<file path="config.mk">
export PLATFORM = asap7
export DESIGN_NAME = qnna_mac_engine
export DESIGN_NICKNAME = d
export VERILOG_FILES = /design/src/rtl/qnna_pkg.sv /design/src/rtl/qnna_lane.sv /design/src/rtl/qnna_mac_engine.sv
export SDC_FILE = /design/constraint.sdc
export NUM_CORES = 2
export LEC_CHECK = 0
export BUFFER_PORTS_ARGS = -buffer_cell BUFx4_ASAP7_75t_R
export CAP_MARGIN = 20
export CORE_MARGIN = 0.5
export CORE_UTILIZATION = 64
export CORNER = WC
export DETAILED_ROUTE_END_ITERATION = 10
export GPL_ROUTABILITY_DRIVEN = 0
export HOLD_SLACK_MARGIN = 5.0
export PLACE_DENSITY = 0.83
export SETUP_SLACK_MARGIN = 2.0
export SLEW_MARGIN = 25
export SYNTH_ARGS = -nofsm -noshare
export SYNTH_HDL_FRONTEND = slang
export SYNTH_HIERARCHICAL = 1
export SYNTH_MINIMUM_KEEP_SIZE = 0
export SYNTH_SLANG_ARGS = --single-unit
</file>
<file path="constraint.sdc">
# times in ps, capacitances in fF
create_clock -name wb_clk_i -period 1800 [get_ports wb_clk_i]
set_clock_uncertainty 15 [all_clocks]
set_input_delay 90 -clock wb_clk_i [delete_from_list [all_inputs] [get_ports wb_clk_i]]
set_output_delay 90 -clock wb_clk_i [all_outputs]
set_load 3 [all_outputs]
</file>
<file path="src/rtl/qnna_pkg.sv">
// Shared constants for the QNNA MAC engine: register map, CSR bit layout,
// sequencer states and the PARAMS version tag.
package qnna_pkg;

    // Register and buffer offsets within the 4 KiB decoded window
    localparam logic [11:0] CTRL_ADDR   = 12'h000;
    localparam logic [11:0] STATUS_ADDR = 12'h004;
    localparam logic [11:0] DIM_K_ADDR  = 12'h008;
    localparam logic [11:0] PARAMS_ADDR = 12'h00C;
    localparam logic [11:0] X_BASE      = 12'h100;
    localparam logic [11:0] W_BASE      = 12'h400;
    localparam logic [11:0] Y_BASE      = 12'h800;

    // CTRL fields
    localparam int CTRL_START_BIT = 0;
    localparam int CTRL_RELU_BIT  = 1;
    localparam int CTRL_IRQ_BIT   = 2;
    localparam int CTRL_SHIFT_LSB = 8;
    localparam int SHIFT_W        = 5;

    // STATUS fields
    localparam int STATUS_BUSY_BIT = 0;
    localparam int STATUS_DONE_BIT = 1;
    localparam int STATUS_ERR_BIT  = 2;

    localparam logic [7:0] PARAMS_VERSION = 8'h02;

    typedef enum logic [1:0] {
        IDLE = 2'd0,
        RUN  = 2'd1,
        REQ  = 2'd2
    } state_e;

endpackage

</file>
<file path="src/rtl/qnna_lane.sv">
// One output channel: signed INT8 MAC into an ACC_W accumulator, then
// arithmetic-shift requantisation, optional ReLU and saturation to INT8.
module qnna_lane
    import qnna_pkg::*;
#(
    parameter int ACC_W = 24
) (
    input  logic               clk,
    input  logic               rst_n,
    input  logic               clr,
    input  logic               mac_en,
    input  logic               req,
    input  logic               relu_en,
    input  logic [SHIFT_W-1:0] shift,
    input  logic signed [7:0]  w,
    input  logic signed [7:0]  x,
    output logic signed [7:0]  y
);

    localparam logic signed [ACC_W-1:0] SAT_MAX = ACC_W'(127);
    localparam logic signed [ACC_W-1:0] SAT_MIN = ACC_W'(-128);

    logic signed [ACC_W-1:0] acc;
    logic signed [15:0]      prod;
    logic signed [ACC_W-1:0] prod_ext;
    logic signed [ACC_W-1:0] shifted;
    logic [SHIFT_W-1:0]      shamt;
    logic signed [7:0]       y_d;

    // Both operands are widened to 16 bits first so the product is exact.
    assign prod     = $signed({{8{w[7]}}, w}) * $signed({{8{x[7]}}, x});
    assign prod_ext = {{(ACC_W-16){prod[15]}}, prod};

    // Shifting by ACC_W-1 already leaves only the sign, so cap the amount there.
    assign shamt   = (int'(shift) > ACC_W - 1) ? SHIFT_W'(ACC_W - 1) : shift;
    assign shifted = acc >>> shamt;

    // Requantise: ReLU first, then clamp to the INT8 range.
    always_comb begin
        // NOTE: y_d gets a default before any branch so no path leaves it unassigned, which would infer a latch.
        y_d = shifted[7:0];
        if (relu_en && shifted[ACC_W-1]) begin
            y_d = 8'sh00;
        end else if (shifted > SAT_MAX) begin
            y_d = 8'sh7F;
        end else if (shifted < SAT_MIN) begin
            y_d = 8'sh80;
        end
    end

    // Accumulate during RUN, cleared when a run starts.
    always_ff @(posedge clk or negedge rst_n) begin
        if (!rst_n) begin
            // NOTE: sequential state uses non-blocking assignments so every flop samples pre-edge values.
            acc <= '0;
        end else if (clr) begin
            acc <= '0;
        end else if (mac_en) begin
            acc <= acc + prod_ext;
        end
    end

    // Result register, updated only in the REQ cycle.
    always_ff @(posedge clk or negedge rst_n) begin
        if (!rst_n) begin
            y <= '0;
        end else if (req) begin
            y <= y_d;
        end
    end

endmodule

</file>
<file path="src/rtl/qnna_mac_engine.sv">
// QNNA compute core: Wishbone slave with CSRs, X/W operand buffers, the
// IDLE/RUN/REQ sequencer and LANES parallel MAC lanes.
module qnna_mac_engine
    import qnna_pkg::*;
#(
    parameter int LANES = 4,
    parameter int MAX_K = 16,
    parameter int ACC_W = 24
) (
    input  logic        wb_clk_i,
    input  logic        wb_rst_ni,
    input  logic [31:0] wb_adr_i,
    input  logic [31:0] wb_dat_i,
    output logic [31:0] wb_dat_o,
    input  logic        wb_we_i,
    input  logic [3:0]  wb_sel_i,
    input  logic        wb_stb_i,
    input  logic        wb_cyc_i,
    output logic        wb_ack_o,
    output logic        wb_err_o,
    output logic        irq_o
);

    localparam int XA_W = $clog2(MAX_K);
    localparam int WA_W = $clog2(LANES * MAX_K);
    localparam int LA_W = (LANES > 1) ? $clog2(LANES) : 1;

    // Operand buffers and lane results
    logic [7:0]        x_mem [MAX_K];
    logic [7:0]        w_mem [LANES*MAX_K];
    logic signed [7:0] y_vec [LANES];

    // CSRs
    logic               relu_en;
    logic               irq_en;
    logic [SHIFT_W-1:0] shift;
    logic [7:0]         dim_k;
    logic               done;
    logic               err_flag;

    // Sequencer
    state_e          state_q, state_d;
    logic [XA_W-1:0] k_q;
    logic            acc_clr, mac_en, req;

    // Bus decode
    logic [11:0]     adr;
    logic [XA_W-1:0] x_off;
    logic [WA_W-1:0] w_off;
    logic [LA_W-1:0] y_idx;
    logic is_ctrl, is_status, is_dim, is_params, is_x, is_w, is_y;
    logic access, busy, mapped, locked, bad, wr_ok, dim_ok, start_go;
    logic x_we, w_we;
    logic [31:0] rdata;
    logic unused_adr;

    assign unused_adr = &{1'b0, wb_adr_i[31:12], wb_adr_i[1:0]};

    assign adr   = {wb_adr_i[11:2], 2'b00};
    assign x_off = adr[XA_W-1:0];
    assign w_off = adr[WA_W-1:0];
    assign y_idx = adr[LA_W+1:2];

    assign is_ctrl   = (adr == CTRL_ADDR);
    assign is_status = (adr == STATUS_ADDR);
    assign is_dim    = (adr == DIM_K_ADDR);
    assign is_params = (adr == PARAMS_ADDR);
    assign is_x      = (adr >= X_BASE) && (adr < X_BASE + 12'(MAX_K));
    assign is_w      = (adr >= W_BASE) && (adr < W_BASE + 12'(LANES * MAX_K));
    assign is_y      = (adr >= Y_BASE) && (adr < Y_BASE + 12'(4 * LANES));

    // A new access is one not already being answered this cycle.
    assign access = wb_cyc_i & wb_stb_i & ~wb_ack_o & ~wb_err_o;
    assign busy   = (state_q != IDLE);
    assign mapped = is_ctrl | is_status | is_dim | is_params | is_x | is_w | is_y;
    assign locked = wb_we_i & busy & (is_ctrl | is_dim | is_x | is_w);
    assign bad    = ~mapped | locked;
    assign wr_ok  = access & wb_we_i & ~bad;
    assign x_we   = wr_ok & is_x;
    assign w_we   = wr_ok & is_w;

    assign dim_ok   = (dim_k != 8'd0) && ({1'b0, dim_k} <= 9'(MAX_K));
    assign start_go = wr_ok & is_ctrl & wb_dat_i[CTRL_START_BIT] & dim_ok;

    assign irq_o = done & irq_en;

    // Read-data mux for the addressed register or buffer word.
    always_comb begin
        rdata = '0;
        if (is_ctrl) begin
            rdata[CTRL_RELU_BIT]                    = relu_en;
            rdata[CTRL_IRQ_BIT]                     = irq_en;
            rdata[CTRL_SHIFT_LSB +: SHIFT_W]        = shift;
        end else if (is_status) begin
            rdata[STATUS_BUSY_BIT] = busy;
            rdata[STATUS_DONE_BIT] = done;
            rdata[STATUS_ERR_BIT]  = err_flag;
        end else if (is_dim) begin
            rdata = {24'd0, dim_k};
        end else if (is_params) begin
            rdata = {8'(ACC_W), 8'(MAX_K), 8'(LANES), PARAMS_VERSION};
        end else if (is_x) begin
            rdata = {x_mem[x_off + XA_W'(3)], x_mem[x_off + XA_W'(2)],
                     x_mem[x_off + XA_W'(1)], x_mem[x_off]};
        end else if (is_w) begin
            rdata = {w_mem[w_off + WA_W'(3)], w_mem[w_off + WA_W'(2)],
                     w_mem[w_off + WA_W'(1)], w_mem[w_off]};
        end else if (is_y) begin
            rdata = {{24{y_vec[y_idx][7]}}, y_vec[y_idx]};
        end
    end

    // Bus response and CSR updates.
    always_ff @(posedge wb_clk_i or negedge wb_rst_ni) begin
        if (!wb_rst_ni) begin
            wb_ack_o <= 1'b0;
            wb_err_o <= 1'b0;
            wb_dat_o <= '0;
            relu_en  <= 1'b0;
            irq_en   <= 1'b0;
            shift    <= '0;
            dim_k    <= '0;
            done     <= 1'b0;
            err_flag <= 1'b0;
        end else begin
            wb_ack_o <= access & ~bad;
            wb_err_o <= access & bad;
            wb_dat_o <= (access & ~bad & ~wb_we_i) ? rdata : '0;

            if (wr_ok && is_ctrl) begin
                relu_en <= wb_dat_i[CTRL_RELU_BIT];
                irq_en  <= wb_dat_i[CTRL_IRQ_BIT];
                shift   <= wb_dat_i[CTRL_SHIFT_LSB +: SHIFT_W];
                if (wb_dat_i[CTRL_START_BIT] && !dim_ok) begin
                    err_flag <= 1'b1;
                end
            end
            if (wr_ok && is_dim) begin
                dim_k <= wb_dat_i[7:0];
            end
            if (wr_ok && is_status) begin
                if (wb_dat_i[STATUS_DONE_BIT]) done     <= 1'b0;
                if (wb_dat_i[STATUS_ERR_BIT])  err_flag <= 1'b0;
            end
            // Later assignments win: a REQ completing overrides a same-cycle W1C.
            if (acc_clr) done <= 1'b0;
            if (req)     done <= 1'b1;
        end
    end

    // Byte-enabled operand buffer writes.
    always_ff @(posedge wb_clk_i) begin
        // NOTE: the buffers have no reset; software must load them before use, and this keeps them plain RAM.
        for (int b = 0; b < 4; b++) begin
            if (x_we && wb_sel_i[b]) x_mem[x_off + XA_W'(b)] <= wb_dat_i[8*b +: 8];
            if (w_we && wb_sel_i[b]) w_mem[w_off + WA_W'(b)] <= wb_dat_i[8*b +: 8];
        end
    end

    // Sequencer state register.
    always_ff @(posedge wb_clk_i or negedge wb_rst_ni) begin
        if (!wb_rst_ni) begin
            state_q <= IDLE;
        end else begin
            state_q <= state_d;
        end
    end

    // Sequencer next-state and lane controls.
    always_comb begin
        state_d = state_q;
        acc_clr = 1'b0;
        mac_en  = 1'b0;
        req     = 1'b0;
        case (state_q)
            IDLE: begin
                if (start_go) begin
                    acc_clr = 1'b1;
                    state_d = RUN;
                end
            end
            RUN: begin
                mac_en = 1'b1;
                if (8'(k_q) == dim_k - 8'd1) state_d = REQ;
            end
            REQ: begin
                req     = 1'b1;
                state_d = IDLE;
            end
            default: state_d = IDLE;
        endcase
    end

    // Reduction index: reset on run entry, stepped by each MAC cycle.
    always_ff @(posedge wb_clk_i or negedge wb_rst_ni) begin
        if (!wb_rst_ni) begin
            k_q <= '0;
        end else if (acc_clr) begin
            k_q <= '0;
        end else if (mac_en) begin
            k_q <= k_q + XA_W'(1);
        end
    end

    for (genvar g = 0; g < LANES; g++) begin : g_lane
        logic [WA_W-1:0] w_idx;
        assign w_idx = WA_W'(g * MAX_K) + WA_W'(k_q);

        qnna_lane #(.ACC_W(ACC_W)) u_lane (
            .clk     (wb_clk_i),
            .rst_n   (wb_rst_ni),
            .clr     (acc_clr),
            .mac_en  (mac_en),
            .req     (req),
            .relu_en (relu_en),
            .shift   (shift),
            .w       ($signed(w_mem[w_idx])),
            .x       ($signed(x_mem[k_q])),
            .y       (y_vec[g])
        );
    end

endmodule

</file>
==> key figures <==
Clock tree
  • CTS max path bufs: 3
  • TritonCTS buffer count: 47
  • CTS tree: built
  • Sink Count: 825
  • H-tree depth: 2
  • CTS root buf: BUFx8
  • Worst-path clk slew: ~27 ps
  • Worst skew pair latency: 167 ps

Global route
  • GRT Total Usage: 17.7%
  • First-pass GRT wire length: 38300 µm
  • GRT overflow: 0
  • Largest net degree at the start of global routing: roughly 100
  • Vias in the first global route: 69100

Drt
  • TritonRoute pass-1 iters: 7
  • WL M4: just under 4000 µm
  • WL M3: 13100 µm
  • WL M2: 7620 µm
  • WL final: 26000 µm
  • Routed len/inst: 2.87 µm
  • Vias: about 78000
  • Antenna viol nets, final: 0
  • DRT iter0 DRCs: 2148
  • Residual DRC: 0
  • Vias/cell: between 8 and 9

Yosys
  • XOR/XNOR Fraction of Synth Area: 5.94%
  • Compound-gate portion of the synthesized area: 26.8%
  • Ys flop type: DFFHQNx1
  • Synth Area per Inst: about 0.12 µm²
  • Synth cell types: 55
  • Largest family of logic cells by synthesized area: compound AO/OA/AOI/OAI gates
  • Synth warnings: 36
  • Leading area contributor after synthesis: DFFHQNx1
  • Yosys reg bits: about 830
  • Asr flop ratio synth: 22.4%
  • Adder-cell area share of the yosys netlist: around 6.1%
  • Synth cell count leaders: NAND2x1 (1526), INVx1 (978), OA211x2 (772)
  • Seq/Total Area, Yosys: 24.5%
  • Synthesized area: approximately 0.0010 mm²
  • Simple-Gate Fraction of Synth Area: about a quarter
  • Dominant cell by count in the synthesized netlist: NAND2x1
  • Top cells by area, synth: DFFHQNx1 (18%), NAND2x1 (13%), OA211x2 (8.6%)
  • Post-synth top area share: 17.8%
  • Synth Instances: 8861

STA
  • Fmax: 568 MHz
  • Setup TNS: 0 ps
  • Tmin final: 1761 ps
  • Worst-margin pin slew: 250 ps
  • Fin crit share: a little over nine tenths
  • RSZ-0062 raised after global routing: false
  • # setup viols final: 0
  • Pins Over Slew Limit: 0
  • Final-report hold violation count: 0
  • Fin Hold WS: 13.3 ps
  • Normalized max-slew margin: 21.9%

Floorplan
  • Std cell rows: around 150
  • Chip width: 41.5 µm
  • Initial core utilization: between 60% and 70%
  • Die Y-Extent: 41.5 µm
  • IO Pins: ~110
  • Placeable Area: 0.00162 mm²
  • Die area: 0.00172 mm²

Run
  • Maxcap violations: 0

Worst setup path
  • R2R Setup Slk: about 40 ps
  • Max Fanout on Critical Path: 31
  • Crit path DAT: 1853 ps
  • Critical path class: reg -> reg
  • Critical Path RT: 1892 ps
  • Startpoint Class: flop
  • Worst setup EP type: flop

Finish
  • Antenna cell count: 0
  • Share of cells above drive strength 1: 34.5%
  • Layout area overhead: 0.586%
  • Final #Nets: 8997

Pwr
  • P per Cell Area: 2340 mW/mm²
  • Clock share of power: 13.7%
  • P_leak: 13300 nW
  • Logic pwr share: 64.7%
  • Cell-internal power: 1.55 mW
  • VDD IR-drop max: about 0.0020 V
  • Seq pwr share: 21.6%
  • Sw frac: 36.5%
  • NetSw: 902 µW

Placement
  • Hpwl dp: 19700 µm
  • Number of buffers added on ports: 85

Worst hold path
  • Hold Crit Class: in -> reg

Run status
  • Outcome: completed
## registers in the layout, indices dropped and copies added, names as in the netlist
register	count
x_mem	128
irq_en	1
wb_err_o	1
dim_k	8
shift	5
w_mem	512
err_flag	1
wb_ack_o	1
k_q	4
done	1
g_lane.u_lane/acc	96
wb_dat_o	32
relu_en	1
g_lane.u_lane/y	32
state_q	2
## per-stage QoR
step                utilization (%)  cells  cell area [µm²]  setup WS (ps)  power (mW)
detailed placement             62.9   8875             1020           43.4        2.13
floorplan                         -   9041             1060            131        2.12
global route                   64.9   9053             1050           2.87        2.54
CTS                            64.5   9007             1050           19.3        2.45
global placement               62.8   8855             1020           63.9        2.10
finish                         64.9   9053             1050           39.4        2.47
## logic make-up (layout without fill, tap and decap cells)
kind of cell / after synthesis / in the layout
DFF: 825 / 825
buffers and inverters: 1791 / 1430
and+or+nand+nor: 3022 / 3022
other: 5 / 185
adders and majority gates: 329 / 329
xor gates and xnor gates: 387 / 387
AOI/OAI and AO/OA: 2502 / 2502
## worst max-delay path: stages, from the launching register on
cell         delay [ps]
DFFASRHQNx1         137
BUFx3                65
BUFx2               112
NAND2x1              30
OA211x2              62
OR3x1                45
AND3x1               28
AO21x1               91
NAND2x1              52
FAx1                 98
FAx1                 82
INVx1                35
FAx1                 80
INVx1                37
FAx1                113
FAx1                100
BUFx3                46
FAx1                 49
OR4x1                66
OA211x2              61
AO21x1               44
OA21x2               44
OA22x2               45
OA31x2               41
OA31x2               40
XNOR2x1              33
AOI211x1             24
## layout by cell type (no fill, tap or decap), drive strengths merged, types with 21 or more instances in the layout
cell	count
AND2	297
OA211	772
OAI21	110
DFFASRHQN	185
OR4	65
NAND2	1526
INV	993
AO221	48
OR2	185
DFFHQN	640
AO211	21
OA31	33
AND3	189
XOR2	138
AOI21	80
NOR2	311
XNOR2	249
OAI22	49
OR3	326
AO32	56
FA	282
MAJ	47
BUF	431
AO22	23
TIEHI	185
AND4	61
OA21	722
AOI211	25
AO21	495
## final cells by class
type | instances | area [µm²]
Timing Repair Buffer | 359 | 35.8
Fill cell | 8264 | 571
Clock inverter | 15 | 3.30
Sequential cell | 825 | 257
Multi-Input combinational cell | 6240 | 678
Tie cell | 185 | 8.09
Inverter | 984 | 43.5
Clock buffer | 72 | 18.5
Tap cell | 373 | 10.9
## per-layer routing
layer  part of all wire (%)  vias up  track usage, %
M2                       29    42600            37.6
M7                   0.0038        -               0
M4                       15      695            5.06
M3                       50     6392            37.6
M1                        -    28300               -
M5                      5.3        8            5.80
M6                   0.0077        4               0
## power by group through the flow
stage	combinational (mW)	clock, mW	sequential (mW)
2_1_floorplan	1.60	0	0.519
3_3_place_gp	1.55	0	0.545
3_5_place_dp	1.58	0	0.546
4_1_cts	1.58	0.335	0.533
5_1_grt	1.66	0.348	0.536
6_report	1.60	0.338	0.533
## worst paths after layout
kind                                                    from                                   end  depth (start not counted)
setup / recovery                          k_q[0]$_DFFE_PN0P_  g_lane[1].u_lane/acc[22]$_DFFE_PN0P_                         26
hold / removal                                  wb_dat_i[17]                 w_mem[6][1]$_DFFE_PP_                          3
setup reg to reg                          k_q[0]$_DFFE_PN0P_  g_lane[1].u_lane/acc[22]$_DFFE_PN0P_                         26
hold reg to reg            g_lane[0].u_lane/y[2]$_DFFE_PN0P_     g_lane[0].u_lane/y[2]$_DFFE_PN0P_                          1
max in group asynchronous                          wb_rst_ni                wb_dat_o[17]$_DFF_PN0_                          7
min in group asynchronous                          wb_rst_ni  g_lane[3].u_lane/acc[18]$_DFFE_PN0P_                          5
## what timing repair did
action                                 CTS  global route
setup endpoints to repair                0             7
setup buffers                            0             4
endpoints found under the hold margin  706             2
hold buffers                            45             1
Power figures use the tool's default switching activity.
